--- src/rtl/uart_16550_host.sv ---
// uart_16550_host
//   Register-level host for a 16550-style UART. After reset it programs
//   LCR, FCR and IER. It then polls LSR forever and moves bytes between
//   the UART and two valid/ready streams: a one-byte TX holding register
//   in front of THR, and a one-byte RX output register fed from RBR.
//
// Ports
//   clk, reset          : sole clock (rising edge), async active-high reset
//   s_tx_valid/ready    : byte stream into the TX holding register
//   s_tx_data [7:0]
//   m_rx_valid/ready    : received byte stream out of the RBR reads
//   m_rx_data [7:0]
//   req_valid/ready     : register access handshake to the UART responder
//   req_addr  [2:0]       (register offset), req_we (1 = write),
//   req_wdata [7:0]       write data, req_rdata [7:0] combinational read data
//   init_done           : init sequence finished, holds until reset
//   bus_err             : sticky, some access timed out
//   rx_err              : sticky, an LSR read returned bit 7 set
module uart_16550_host #(
    parameter logic [7:0] INIT_LCR = 8'h03,
    parameter logic [7:0] INIT_FCR = 8'h01,
    parameter logic [7:0] INIT_IER = 8'h00,
    parameter int         POLL_GAP = 4,
    parameter int         TIMEOUT  = 16
) (
    input  logic       clk,
    input  logic       reset,
    input  logic       s_tx_valid,
    input  logic [7:0] s_tx_data,
    output logic       s_tx_ready,
    output logic       m_rx_valid,
    output logic [7:0] m_rx_data,
    input  logic       m_rx_ready,
    output logic       req_valid,
    output logic [2:0] req_addr,
    output logic [7:0] req_wdata,
    output logic       req_we,
    input  logic       req_ready,
    input  logic [7:0] req_rdata,
    output logic       init_done,
    output logic       bus_err,
    output logic       rx_err
);

    typedef enum logic [2:0] {
        ST_INIT_LCR, ST_INIT_FCR, ST_INIT_IER, ST_POLL_LSR,
        ST_DECIDE,   ST_WR_THR,   ST_RD_RBR,   ST_GAP
    } state_t;

    // Access substates: START issues the first access after reset, REQ
    // holds req_valid until req_ready or timeout, ACK is the second valid
    // cycle, IDLE is the mandatory req_valid=0 cycle between accesses.
    typedef enum logic [1:0] {SUB_START, SUB_REQ, SUB_ACK, SUB_IDLE} sub_t;

    typedef enum logic {SIDE_RX = 1'b0, SIDE_TX = 1'b1} side_t;

    localparam int              WCW       = $clog2(TIMEOUT + 1);
    localparam logic [WCW-1:0]  WAIT_LAST = WCW'(TIMEOUT - 1);
    localparam logic [7:0]      GAP_LAST  = 8'(POLL_GAP - 1);

    state_t         state, succ;
    sub_t           sub;
    side_t          last_served;
    logic           advance;
    logic [WCW-1:0] wait_cnt;
    logic [7:0]     gap_cnt;
    logic [7:0]     tx_hold;
    logic           tx_hold_full;
    logic           lsr_thre;   // LSR[5] from the latest poll
    logic           lsr_dr;     // LSR[0] from the latest poll
    logic           tx_elig, rx_elig;

    function automatic logic is_access(state_t s);
        return (s != ST_DECIDE) && (s != ST_GAP);
    endfunction

    function automatic logic [2:0] access_addr(state_t s);
        case (s)
            ST_INIT_LCR: return 3'd3;
            ST_INIT_FCR: return 3'd2;
            ST_INIT_IER: return 3'd1;
            ST_POLL_LSR: return 3'd5;
            default:     return 3'd0;
        endcase
    endfunction

    function automatic logic [7:0] access_wdata(state_t s, logic [7:0] thr_byte);
        case (s)
            ST_INIT_LCR: return INIT_LCR;
            ST_INIT_FCR: return INIT_FCR;
            ST_INIT_IER: return INIT_IER;
            ST_WR_THR:   return thr_byte;
            default:     return 8'h00;
        endcase
    endfunction

    // Reset forces ready low without waiting for a clock edge.
    assign s_tx_ready = !reset && !tx_hold_full;

    assign tx_elig = lsr_thre && tx_hold_full;
    assign rx_elig = lsr_dr && !m_rx_valid;

    // Successor selection; advance marks the edge at which state moves on
    // (and, for access states, the next access is launched).
    always_comb begin
        // NOTE: every output of this block gets a default first so no path
        // leaves it unassigned and no latch is inferred.
        advance = 1'b0;
        succ    = state;
        case (state)
            ST_DECIDE: begin
                advance = 1'b1;
                if (tx_elig && rx_elig)
                    succ = (last_served == SIDE_TX) ? ST_RD_RBR : ST_WR_THR;
                else if (tx_elig)
                    succ = ST_WR_THR;
                else if (rx_elig)
                    succ = ST_RD_RBR;
                else
                    succ = (POLL_GAP == 0) ? ST_POLL_LSR : ST_GAP;
            end
            ST_GAP: begin
                if (gap_cnt == GAP_LAST) begin
                    advance = 1'b1;
                    succ    = ST_POLL_LSR;
                end
            end
            default: begin
                if (sub == SUB_START) begin
                    advance = 1'b1;
                end else if (sub == SUB_IDLE) begin
                    advance = 1'b1;
                    case (state)
                        ST_INIT_LCR: succ = ST_INIT_FCR;
                        ST_INIT_FCR: succ = ST_INIT_IER;
                        ST_POLL_LSR: succ = ST_DECIDE;
                        default:     succ = ST_POLL_LSR;  // IER, THR, RBR
                    endcase
                end
            end
        endcase
    end

    // NOTE: all state below uses non-blocking assignments so every register
    // samples pre-edge values regardless of statement order.
    always_ff @(posedge clk or posedge reset) begin
        if (reset) begin
            state        <= ST_INIT_LCR;
            sub          <= SUB_START;
            last_served  <= SIDE_RX;
            wait_cnt     <= '0;
            gap_cnt      <= 8'h00;
            tx_hold      <= 8'h00;
            tx_hold_full <= 1'b0;
            lsr_thre     <= 1'b0;
            lsr_dr       <= 1'b0;
            req_valid    <= 1'b0;
            req_addr     <= 3'd0;
            req_wdata    <= 8'h00;
            req_we       <= 1'b0;
            m_rx_valid   <= 1'b0;
            m_rx_data    <= 8'h00;
            init_done    <= 1'b0;
            bus_err      <= 1'b0;
            rx_err       <= 1'b0;
        end else begin
            // Stream handshakes run in every state. The FSM only clears
            // tx_hold_full while it is set and only sets m_rx_valid while it
            // is clear, so these never collide with the FSM updates.
            if (s_tx_valid && s_tx_ready) begin
                tx_hold      <= s_tx_data;
                tx_hold_full <= 1'b1;
            end
            if (m_rx_valid && m_rx_ready)
                m_rx_valid <= 1'b0;

            if (advance) begin
                state <= succ;
                if (is_access(succ)) begin
                    req_valid <= 1'b1;
                    req_addr  <= access_addr(succ);
                    req_we    <= (succ != ST_POLL_LSR) && (succ != ST_RD_RBR);
                    req_wdata <= access_wdata(succ, tx_hold);
                    sub       <= SUB_REQ;
                    wait_cnt  <= '0;
                end
                if (succ == ST_GAP)
                    gap_cnt <= 8'h00;
                if (succ == ST_WR_THR)
                    last_served <= SIDE_TX;
                if (succ == ST_RD_RBR)
                    last_served <= SIDE_RX;
            end else if (state == ST_GAP) begin
                gap_cnt <= gap_cnt + 8'd1;
            end else begin
                case (sub)
                    SUB_REQ: begin
                        if (req_ready) begin
                            sub <= SUB_ACK;
                            case (state)
                                ST_POLL_LSR: begin
                                    lsr_thre <= req_rdata[5];
                                    lsr_dr   <= req_rdata[0];
                                    if (req_rdata[7])
                                        rx_err <= 1'b1;
                                end
                                ST_RD_RBR: m_rx_data    <= req_rdata;
                                ST_WR_THR: tx_hold_full <= 1'b0;
                                default: ;
                            endcase
                        end else if (wait_cnt == WAIT_LAST) begin
                            // Abandon the access; a timed-out poll reads as
                            // "no work" and a timed-out THR keeps its byte.
                            req_valid <= 1'b0;
                            bus_err   <= 1'b1;
                            sub       <= SUB_IDLE;
                            if (state == ST_POLL_LSR) begin
                                lsr_thre <= 1'b0;
                                lsr_dr   <= 1'b0;
                            end
                            if (state == ST_INIT_IER)
                                init_done <= 1'b1;
                        end else begin
                            wait_cnt <= wait_cnt + 1'b1;
                        end
                    end
                    SUB_ACK: begin
                        req_valid <= 1'b0;
                        sub       <= SUB_IDLE;
                        if (state == ST_RD_RBR)
                            m_rx_valid <= 1'b1;
                        if (state == ST_INIT_IER)
                            init_done <= 1'b1;
                    end
                    default: ;
                endcase
            end
        end
    end

endmodule

--- config.mk ---
export PLATFORM = ihp-sg13g2
export DESIGN_NAME = uart_16550_host
export DESIGN_NICKNAME = d
export VERILOG_FILES = /design/src/rtl/uart_16550_host.sv
export SDC_FILE = /design/constraint.sdc
export NUM_CORES = 1
export LEC_CHECK = 0
export ABC_AREA = 0
export BUFFER_PORTS_ARGS = -buffer_cell sg13g2_buf_4
export CELL_PAD_IN_SITES_DETAIL_PLACEMENT = 1
export CELL_PAD_IN_SITES_GLOBAL_PLACEMENT = 1
export CORE_UTILIZATION = 45
export DETAILED_ROUTE_END_ITERATION = 12
export GPL_TIMING_DRIVEN = 0
export HOLD_SLACK_MARGIN = 0.15
export PLACE_DENSITY_LB_ADDON = 0.15
export SYNTH_ARGS = -nofsm -noshare
export SYNTH_HDL_FRONTEND = slang
export SYNTH_SLANG_ARGS = --single-unit
--- constraint.sdc ---
create_clock -name clk -period 1.54 [get_ports clk]
set_clock_uncertainty 0.1 [all_clocks]
set_input_delay 0.077 -clock clk [delete_from_list [all_inputs] [get_ports clk]]
set_output_delay 0.077 -clock clk [all_outputs]
set_load 0.005 [all_outputs]
**Word level (Yosys, flattened, before mapping)**

Cells that the tools add are included.

- Bits in registers: 55
- Input bits: 21
- Output and inout bits: 26
- Word-level logic and storage cells: 145

- Add/subtract/negate cells: 2
- Eq/ne operators: 32
- Multiplexer cells: 59
- Bitwise operators: 3
- Reduce and logical (&&, ||, !) cells: 31

Operator list:

| cell | number |
|---|---|
| 2-to-1 mux 1 bit | 31 |
| 2-to-1 mux 5 bit | 6 |
| AND reduction 5 bit | 6 |
| 2-to-1 mux 8 bit | 3 |
| one-hot mux 8 bit (3 select lines) | 1 |
| equality test 3 bit, second input constant | 7 |
| 2-to-1 mux 2 bit | 8 |
| != test 3 bit, second input constant | 5 |
| equality test 3 x 2 -> 1 bit, second input constant | 4 |
| one-hot mux 3 bit (4 select lines) | 1 |
| nonzero test 2 bit | 5 |
| 2-to-1 mux 3 bit | 3 |
| one-hot mux 3 bit (3 select lines) | 1 |
| adder 8 x 1 -> 8 bit, second input constant | 1 |
| equality test 8 x 2 -> 1 bit, second input constant | 1 |
| logical AND 1 bit | 8 |
| != test 2 bit, second input constant | 4 |
| equality test 3 x 1 -> 1 bit, second input constant | 2 |
| logical NOT 3 bit | 2 |
| != test 2 x 1 -> 1 bit, second input constant | 3 |
| one-hot mux 1 bit (2 select lines) | 3 |
| one-hot mux 3 bit (2 select lines) | 1 |
| AND reduction 2 bit | 3 |
| AND reduction 6 bit | 1 |
| other kinds (12) | 17 |

**Depth between registers and ports, before layout**

Gate-level depths: netlist of run 1.

- Depth in word-level cells: 10
- Mapped depth: 9
- Depth with buffers taken out: 6

**Worst setup path before layout of run 1**

No wires, ideal clock.

- Kind: input -> register
- Start: input port reset
- End: register tx_hold_full
- Library setup time: 0.128 ns
- Arrival time: 1.151 ns
- Data required time: 1.312 ns
- Path slack: 0.160 ns
- Stages on the path: 3
- Buffers on the path: 0
- Path through: inv_1 > a21oi_1 > nor2b_1

- Cells in the longest elaborated chain, start to end: 9

Ends and longest elaborated chain:

| what | line | RTL |
|---|---|---|
| start, declared | 27 | `input logic reset,` |
| logical NOT 1 bit (no source line) * | - |  |
| logical AND 1 bit * | 98 | `assign s_tx_ready = !reset && !tx_hold_full;` |
| logical AND 1 bit * | 170 | `if (s_tx_valid && s_tx_ready) begin` |
| 2-to-1 mux 1 bit * | 170 |  |
| 2-to-1 mux 1 bit | 200 | `case (state)` |
| 2-to-1 mux 1 bit | 198 | `if (req_ready) begin` |
| 2-to-1 mux 1 bit | 196 | `case (sub)` |
| 2-to-1 mux 1 bit | 193 | `end else if (state == ST_GAP) begin` |
| 2-to-1 mux 1 bit * | 177 | `if (advance) begin` |
| end signal, assigned | 154 | `tx_hold_full <= 1'b0;` |
| end signal, assigned | 172 | `tx_hold_full <= 1'b1;` |
| end signal, assigned | 208 | `ST_WR_THR: tx_hold_full <= 1'b0;` |
| end, declared | 68 | `logic tx_hold_full;` |

Every way passes the cells marked *; elsewhere a longest branch is shown, timed or not.
A chain may end at the register's enable or synchronous reset.

**Worst setup path in the final report of run 1**

- Start: register state[2]
- End: register req_addr[2]

- Cells in the longest elaborated chain, start to end: 8
- Elaborated cells on any way between the ends: 20
- Those cells by class: eq/ne (9); mux (7); reduce/logical (4)

Ends and longest elaborated chain:

| what | line | RTL |
|---|---|---|
| start, declared | 61 | `state_t state, succ;` |
| start signal, assigned | 178 | `state <= succ;` |
| branches (longest 8 deep; another with one-hot mux 3 bit (4 select lines)) | - |  |
| end signal, assigned | 181 | `req_addr <= access_addr(succ);` |
| end, declared | 35 | `output logic [2:0] req_addr,` |

Several ways; the timed one is not identified.

==> metrics.cfg, run 1 <==
[worst_setup_path]
cp.buffers_inverters=4
cp_top_family=buffers and inverters
required_ps=1550
cp_slowest_stage_delay_ps=230
cp_slowest_cell=a221oi_1
startpoint_type=flip-flop
endpoint_kind=flip-flop
crit_chain=buf_2 > buf_4 > a221oi_1 > a221oi_1 > buf_2 > and3_2 > nor2_2 > buf_8 > mux2_1
crit_path_max_fanout=8
cp.arrival_ps=1500
crit_type=reg -> reg

[timing]
drv_fanout=0
slew_viol_final=0
tns_ps=0
fmax_ghz=0.671
period_share_pct=96.7
slew_headroom_pct=85.9
report.final.setup_viol=0
post-route-min-period_ps=1490
hold_violations=0
whs_ps=180
worst_slew_pin_slew_ps=354
worst_slack_ps=50.6

[cells_and_area]
final_common_cell=buf_4
area.sequential_um2=2700
drive_above_1_share_pct=25.5
final_nets=399
syn_to_final_growth_pct=34.0
fillers=622
final_area_um2=6440
final_cell_mix=58 x buf_4, 51 x dfrbpq_1, 33 x o21ai_1
antenna_cells=0
multi_input_area_um2=1940

[clocking]
clk_latency_ps=230
clock_sinks=55
cts_buffers=9
clk_pin_slew_ps=50
cts.root.buffer_cell=buf_4
cts_tree=built
ctsLongestPathBuffers=2
h-tree-depth=3

[synth]
synth_comb_area_leader=simple AND/OR/NAND/NOR gates
yosys_warnings=1
ys_seq_area_share_pct=56.1
synth_compound_area_share_pct=12.8
synth-xor-area-share_pct=0.604
synth_area_um2=4810
syn_nets=280
synth_cells=259
synth.area.mux_share_pct=8.68
yosys.area_share.simple_pct=17.7
avgSynthCellArea_um2=18.6
synthDistinctLibCells=28
ys_ff_latch=55

[grt]
overflow=0
grt_pass1_vias=2467
antenna_found_initial=0
grt_pass1_wl_um=16500
grt_max_degree=9
grt_usage_pct=7.56

[detailed_routing]
drcViolationCount=0
ant_nets=0
viasPerCell=6.18
drtIter0Drc=119
wirelength_um=10500
firstDrtPassIters=4
wl_per_cell_um=27.9
vias=2329

[die]
io_pins=47
tap-cell-count=0
dieHeight_um=138
dieArea_um2=19100
fp.coreArea_um2=10100
num_rows=26
initial_core_util_pct=47.6
die_width_um=138

[place]
dp_slack_ps=-343
portBuffers=46
placed_cell_area_um2=5600
gp_congestion=0.494
dp_hpwl_um=7470

[run_status]
status=finished, final reports clean

[hold_path]
hp-class=reg -> reg

[run]
maxCapViolCount=0

[power_and_ir_drop]
ir_drop_mv=9.84
p_leak_nw=242
power.density_nw_per_um2=980

[worst reg2reg max path: stages, from the launching register on]
cell,delay [ps]
dfrbpq_1,190
buf_2,90
buf_4,100
a221oi_1,230
a221oi_1,80
buf_2,100
and3_2,100
nor2_2,100
buf_8,120
mux2_1,160
[area by class of cell]
class / count / share of cell area [%]
Timing Repair Buffer: 108 / 22.5
Inverter: 14 / 1.21
Buffer: 10 / 2.09
Multi-Input combinational cell: 180 / 30.2
Sequential cell: 55 / 42.0
Clock buffer: 9 / 2.03
Clock inverter: 1 / 0.0845
[cells in the mapped netlist, drive strengths merged]
cell / n / area [um2]
nor2b: 6 / 54.4
a221oi: 2 / 29.0
nand3b: 6 / 76.2
nand2b: 10 / 90.7
or2: 6 / 54.4
and2: 5 / 45.4
inv: 14 / 76.2
buf: 10 / 120
o21ai: 33 / 299
nor3: 3 / 27.2
a21o: 6 / 76.2
mux2: 23 / 417
nand3: 9 / 81.6
nor2: 23 / 171
dfrbpq: 55 / 2690
nor4: 2 / 32.7
a21oi: 12 / 114
a22oi: 9 / 97.6
and3: 7 / 88.9
nand2: 14 / 109
xnor2: 2 / 29.0
nand4: 2 / 21.8
[cells by family after synthesis]
logic type,Yosys count
DFF,55
xor gates and xnor gates,2
muxes,23
and+or+nand+nor,93
AOI/OAI and AO/OA,62
buffers and inverters,24
[sequential cells by signal, summed over array words and instances, names as in the netlist]
name	flops
sub	2
lsr_dr	1
last_served	1
tx_hold_full	1
lsr_thre	1
m_rx_data	8
gap_cnt	8
rx_err	1
wait_cnt	5
state	3
req_addr	3
req_we	1
req_wdata	8
init_done	1
bus_err	1
tx_hold	8
m_rx_valid	1
req_valid	1
[path summary, 6_finish.rpt]
kind	start	endpoint	slack, ps	cells after the start
min in group asynchronous	reset	state[2]$_DFFE_PP0P_	540	4
worst max register to register	state[2]$_DFFE_PP0P_	req_addr[2]$_DFFE_PP0P_	50	9
worst min-delay path	wait_cnt[4]$_DFFE_PP0P_	wait_cnt[4]$_DFFE_PP0P_	180	1
worst min register to register	wait_cnt[4]$_DFFE_PP0P_	wait_cnt[4]$_DFFE_PP0P_	180	1
worst max-delay path	state[2]$_DFFE_PP0P_	req_addr[2]$_DFFE_PP0P_	50	9
max in group asynchronous	reset	m_rx_data[0]$_DFFE_PP0P_	210	6
[where the power goes]
group          total (mW)  internal [mW]  switching (mW)
combinational        2.95           1.55            1.39
clock               0.514          0.218           0.296
sequential           2.85           2.64           0.217
[stage by stage]
| stage | util [%] | cells | power, mW |
|---|---|---|---|
| 3_3_place_gp | 54.2 | 305 | 4.99 |
| 2_1_floorplan | - | 259 | 4.29 |
| 3_5_place_dp | 55.5 | 323 | 5.17 |
| 6_report | 63.8 | 377 | 6.31 |
| 4_1_cts | 61.6 | 365 | 5.98 |
| 5_1_grt | 63.8 | 377 | 6.68 |
[what timing repair did]
item / in CTS / in global routing
pin swaps: 7 / 16
hold buffers: 21 / 0
setup buffers: 11 / 12
resized for setup: 14 / 25
endpoints found under the setup margin: 34 / 36
endpoints found under the hold margin: 30 / 0
[metal layers]
| layer | vias to the layer above | track usage, % | wire (um) | share of wire, % |
|---|---|---|---|---|
| Metal1 | 1194 | - | - | - |
| Metal2 | 1095 | 20.5 | 6020 | 57 |
| Metal3 | 34 | 10.9 | 4210 | 40 |
| Metal4 | 6 | 0 | 242 | 2.3 |
| Metal5 | - | 0 | 56 | 0.53 |
Note: power is estimated with default switching activity, not from simulation.
==> run 2: changes to the inputs <==
Settings changed: MAX_ROUTING_LAYER set to Metal4.
==> run 2 against run 1 <==
Compared with the run above:
- wire length increased by 2.2%
- critical endpoint unchanged
- critical path type unchanged
- clock power increased by 1%
- fmax decreased by 0.29%
- largest cell class unchanged
- core utilization increased by 0.22 points
- highest routed layer is now Metal4
==> metrics.cfg, run 2 (synthesis results as in run 1) <==
[run_status]
status=finished, final reports clean

[place]
placed_cell_area_um2=5600  ; unchanged
dpl.cell_count=323  ; unchanged
gp_congestion=0.611  ; +24%
portBuffers=46  ; unchanged
dp_hpwl_um=7470  ; unchanged

[cells_and_area]
antenna_cells=0  ; unchanged
final_cells=377  ; unchanged
final_util_pct=64.0  ; +0.22 points
fillers=618  ; -0.64%
final_cell_mix=58 x buf_4, 51 x dfrbpq_1, 33 x o21ai_1
final_common_cell=buf_4
syn_to_final_growth_pct=34.4
drive_above_1_share_pct=25.5  ; unchanged
final_area_um2=6460  ; +0.34%
final_nets=399  ; unchanged

[detailed_routing]
ant_nets=0  ; unchanged
drtIter0Drc=121  ; +1.7%
wirelength_um=10800  ; +2.2%
wl_per_cell_um=28.5  ; +2.2%
vias=2309  ; -0.86%
firstDrtPassIters=4  ; unchanged
drcViolationCount=0  ; unchanged
viasPerCell=6.12  ; -0.86%

[power_and_ir_drop]
swShare_pct=30.3  ; +0.15 points
ir_drop_mv=15.4  ; +56%
power.switching_mw=1.93  ; +1.3%
pwr-share-clk_pct=8.2  ; about the same
power_mw=6.36  ; +0.75%
intPower_mw=4.43  ; +0.53%
power_frac_seq_pct=44.9  ; -0.3 points
p_leak_nw=241  ; -0.21%
power.density_nw_per_um2=985  ; +0.41%
p_comb_share_pct=46.9  ; +0.2 points

[worst_setup_path]
cp.arrival_ps=1520  ; +20 ps
crit_path_max_fanout=8  ; unchanged
endpoint_kind=flip-flop
crit_type=reg -> reg
required_ps=1560  ; about the same
startpoint_type=flip-flop

[grt]
grt_pass1_vias=2479  ; +0.49%
grt_usage_pct=10.6  ; +3.0 points
grt_max_degree=9  ; unchanged
grt_pass1_wl_um=16600  ; +0.48%
overflow=0  ; unchanged
antenna_found_initial=0  ; unchanged

[die]
dieHeight_um=138  ; unchanged
die_width_um=138  ; unchanged
tap-cell-count=0  ; unchanged
dieArea_um2=19100  ; unchanged
io_pins=47  ; unchanged
fp.coreArea_um2=10100  ; unchanged
num_rows=26  ; unchanged
initial_core_util_pct=47.6  ; unchanged

[clocking]
clk_pin_slew_ps=50  ; about the same
cts_buffers=9  ; unchanged
clk_latency_ps=240  ; about the same
h-tree-depth=3  ; unchanged
ctsLongestPathBuffers=2  ; unchanged
cts.root.buffer_cell=buf_4
clock_sinks=55  ; unchanged
cts_tree=built

[timing]
slew_viol_final=0  ; unchanged
fmax_ghz=0.669  ; -0.29%
period_share_pct=97.0  ; +0.28 points
worst_slew_pin_slew_ps=354  ; +0.470 ps
slew_headroom_pct=85.9  ; about the same
whs_ps=179  ; -1.56 ps
report.final.setup_viol=0  ; unchanged
drv_fanout=0  ; unchanged
post-route-min-period_ps=1490  ; +4.36 ps
hold_violations=0  ; unchanged

[hold_path]
hp-class=reg -> reg

[run]
maxCapViolCount=0  ; unchanged

-- run 2: cell count changes in the layout (fill, tap and decap cells not counted) --
cell    delta
buf_8      -1
buf_16     +1
-- run 2: worst paths after layout --
check	from	slack (ps)	cells past startpoint	end
max in group asynchronous	reset	230	6	m_rx_data[0]$_DFFE_PP0P_
hold reg to reg	wait_cnt[4]$_DFFE_PP0P_	180	1	wait_cnt[4]$_DFFE_PP0P_
setup reg to reg	state[2]$_DFFE_PP0P_	50	9	req_addr[2]$_DFFE_PP0P_
setup / recovery	state[2]$_DFFE_PP0P_	50	9	req_addr[2]$_DFFE_PP0P_
min in group asynchronous	reset	530	4	state[2]$_DFFE_PP0P_
hold / removal	wait_cnt[4]$_DFFE_PP0P_	180	1	wait_cnt[4]$_DFFE_PP0P_
-- run 2: metrics by stage --
stage,TNS [ps],setup WS [ps]
global placement,-14100,-257
finish,0,46.3
global route,-614,-63.0
CTS,0,3.43
detailed placement,-6960,-343
floorplan,0,160
-- run 2: layout make-up --
cell class	instances	area (um2)	area share (%)
Inverter	14	78.0	1.21
Timing Repair Buffer	108	1470	22.7
Clock inverter	1	5.44	0.0842
Sequential cell	55	2700	41.8
Buffer	10	134	2.08
Multi-Input combinational cell	180	1940	30.1
Clock buffer	9	131	2.02
-- run 2: critical path: stages (launching register included) --
cell	delay [ps]
dfrbpq_1	190
buf_2	90
buf_4	100
a221oi_1	240
a221oi_1	80
buf_2	100
and3_2	100
nor2_2	90
buf_8	120
mux2_1	160
-- run 2: power groups by stage --
| stage | Sequential [mW] | Clock [mW] | Combinational [mW] |
|---|---|---|---|
| finish | 2.86 | 0.519 | 2.99 |
| CTS | 2.84 | 0.531 | 2.61 |
| global route | 2.90 | 0.584 | 3.25 |
| detailed placement | 2.87 | 0 | 2.30 |
| global placement | 2.85 | 0 | 2.14 |
| floorplan | 2.80 | 0 | 1.49 |
-- run 2: repair_timing --
action	CTS	global route
endpoints found under the setup margin	34	36
hold buffers	21	0
setup buffers	11	12
resized for setup	14	26
pin swaps	7	17
hold endpoints to repair	30	0
-- run 2: layer usage --
metal	routed length (um)	global-route usage [%]	part of all wire, %
Metal3	4220	11.3	39
Metal5	0	-	0
Metal2	6350	20.3	59
Metal4	185	0	1.7
==> run 3: changes to the inputs <==
Settings changed: CAP_MARGIN set to 0.
Clock period 1.54 ns to 1.7 ns, I/O delays scaled along.
==> run 3 against run 2 <==
Compared with the run above:
- worst hold slack worse by 17 ps
- wire length is 2.5% lower
- non-clock buffer count is 14 lower
- critical path depth is 1 higher
- total power is 14% lower
- critical endpoint is now gap_cnt[7]$_DFFE_PP0P_
- core utilization is 2.4 points lower
- die area stayed put
- final cell count is 3.7% lower
- sequential power is 9.8% lower
- largest power group is now sequential cells
==> metrics.cfg, run 3 (synthesis results as in run 1) <==
[timing]
drv_fanout=0  ; unchanged
period_share_pct=93.9  ; -3.1 points
slew_viol_final=0  ; unchanged
slew_headroom_pct=81.1  ; -4.8 points
worst_slack_ps=104  ; +58.2 ps
post-route-min-period_ps=1600  ; +102 ps
hold_violations=0  ; unchanged
fmax_ghz=0.627  ; -6.4%
worst_slew_pin_slew_ps=475  ; +120 ps
tns_ps=0  ; unchanged
report.final.setup_viol=0  ; unchanged

[die]
dieArea_um2=19100  ; unchanged
num_rows=26  ; unchanged
initial_core_util_pct=47.6  ; unchanged
dieHeight_um=138  ; unchanged
tap-cell-count=0  ; unchanged
die_width_um=138  ; unchanged
fp.coreArea_um2=10100  ; unchanged
io_pins=47  ; unchanged

[grt]
grt_pass1_wl_um=16700  ; +0.91%
antenna_found_initial=0  ; unchanged
grt_max_degree=9  ; unchanged
grt_pass1_vias=2459  ; -0.81%
grt_usage_pct=10.7  ; +0.15 points
overflow=0  ; unchanged

[power_and_ir_drop]
power.density_nw_per_um2=876  ; -11%
ir_drop_mv=7.40  ; -52%
p_leak_nw=257  ; +6.5%
power_mw=5.45  ; -14%

[place]
dpl.cell_count=323  ; unchanged
portBuffers=46  ; unchanged
dp_hpwl_um=7470  ; unchanged
placed_cell_area_um2=5600  ; unchanged
gp_congestion=0.611  ; unchanged
dp_slack_ps=-183  ; +160 ps

[worst_setup_path]
path_common_cell=a21o_1
required_ps=1730  ; +170 ps
startpoint_type=flip-flop
endpoint_kind=flip-flop
cp.arrival_ps=1620  ; +100 ps
cp_slowest_stage_delay_ps=220  ; -20 ps
crit_path_start=state[0]$_DFFE_PP0P_
crit_path_max_fanout=8  ; unchanged
regToRegStartpoint=state[0]$_DFFE_PP0P_
r2r_cells=10  ; +1
crit_chain=buf_2 > buf_2 > or2_1 > o21ai_1 > a21o_1 > nand3_1 > buf_1 > buf_1 > a21o_1 > a21o_1
rr_endpoint=gap_cnt[7]$_DFFE_PP0P_
cp_slowest_cell=dfrbpq_1
crit_type=reg -> reg
endpoint=gap_cnt[7]$_DFFE_PP0P_
r2r_slack_ps=100  ; +60 ps

[cells_and_area]
final_cells=363  ; -3.7%
final_common_cell=buf_4
syn_to_final_growth_pct=29.5
final_nets=385  ; -3.5%
final_cell_mix=59 x buf_4, 54 x dfrbpq_1, 33 x o21ai_1
area.sequential_um2=2700  ; -0.20%
antenna_cells=0  ; unchanged
drive_above_1_share_pct=24.0  ; -1.5 points
fillers=613  ; -0.81%
final_area_um2=6220  ; -3.7%
multi_input_area_um2=1930  ; -0.93%

[detailed_routing]
wl_metal2_um=6150  ; -3.1%
viasPerCell=6.17  ; +0.71%
wl_per_cell_um=28.9  ; +1.2%
wirelength_um=10500  ; -2.5%
drtIter0Drc=108  ; -11%
firstDrtPassIters=4  ; unchanged
route.metal3.wl_um=4160  ; -1.4%
ant_nets=0  ; unchanged
routed-wl-metal4_um=167  ; -9.7%
vias=2239  ; -3.0%
drcViolationCount=0  ; unchanged

[run_status]
status=finished, final reports clean

[clocking]
cts_buffers=9  ; unchanged
clk_pin_slew_ps=50  ; about the same
h-tree-depth=3  ; unchanged
cts_tree=built
clock_sinks=55  ; unchanged
ctsLongestPathBuffers=2  ; unchanged
clk_latency_ps=240  ; about the same
cts.root.buffer_cell=buf_4

[hold_path]
hp-class=in -> async

[run]
maxCapViolCount=0  ; unchanged

-- run 3: what timing repair did --
item,CTS,global route
endpoints found under the hold margin,27,0
pin swaps,3,3
setup buffers,3,5
setup endpoints to repair,23,33
hold buffers,22,0
resized for setup,6,12
-- run 3: where the power goes --
part	total [mW]	switching (mW)	internal [mW]
clock network	0.472	0.274	0.197
logic	2.40	1.19	1.21
registers	2.58	0.199	2.38
total	5.45	1.67	3.79
-- run 3: cell type report --
class                   count  share of cell area (%)
multi-input cells         180                    30.9
clock inverters             1                  0.0875
inverters                  14                    1.22
clock buffers               9                    2.10
repair buffers             94                    20.4
flip-flops and latches     55                    43.3
plain buffers              10                    1.92
-- run 3: worst max-delay path: cells and delay by family, from the launching register on --
family | cells | cell delay (ps)
compound gates | 4 | 530
buf+inv | 4 | 400
flops | 1 | 220
simple gates | 2 | 220
-- run 3: how the worst min path moves through the flow --
stage	start	end	slack (ps)	cells past startpoint
floorplan	reset	s_tx_ready	100	1
global placement	wait_cnt[4]$_DFFE_PP0P_	wait_cnt[4]$_DFFE_PP0P_	170	1
detailed placement	wait_cnt[4]$_DFFE_PP0P_	wait_cnt[4]$_DFFE_PP0P_	170	1
CTS	reset	state[2]$_DFFE_PP0P_	160	3
global route	reset	state[2]$_DFFE_PP0P_	170	3
finish	reset	state[2]$_DFFE_PP0P_	160	3
-- run 3: routing by layer --
| layer | vias to the layer above | GRT usage (%) | part of all wire, % |
|---|---|---|---|
| Metal1 | 1154 | - | - |
| Metal2 | 1055 | 21.3 | 59 |
| Metal3 | 30 | 10.9 | 40 |
| Metal4 | 0 | 0 | 1.6 |
| Metal5 | - | - | 0 |
-- run 3: stage by stage --
step	util (%)	hold WS, ps
final	61.6	161
after floorplan	-	101
after detailed placement	55.5	171
after global routing	61.6	165
after CTS	60.9	155
after global placement	54.2	167
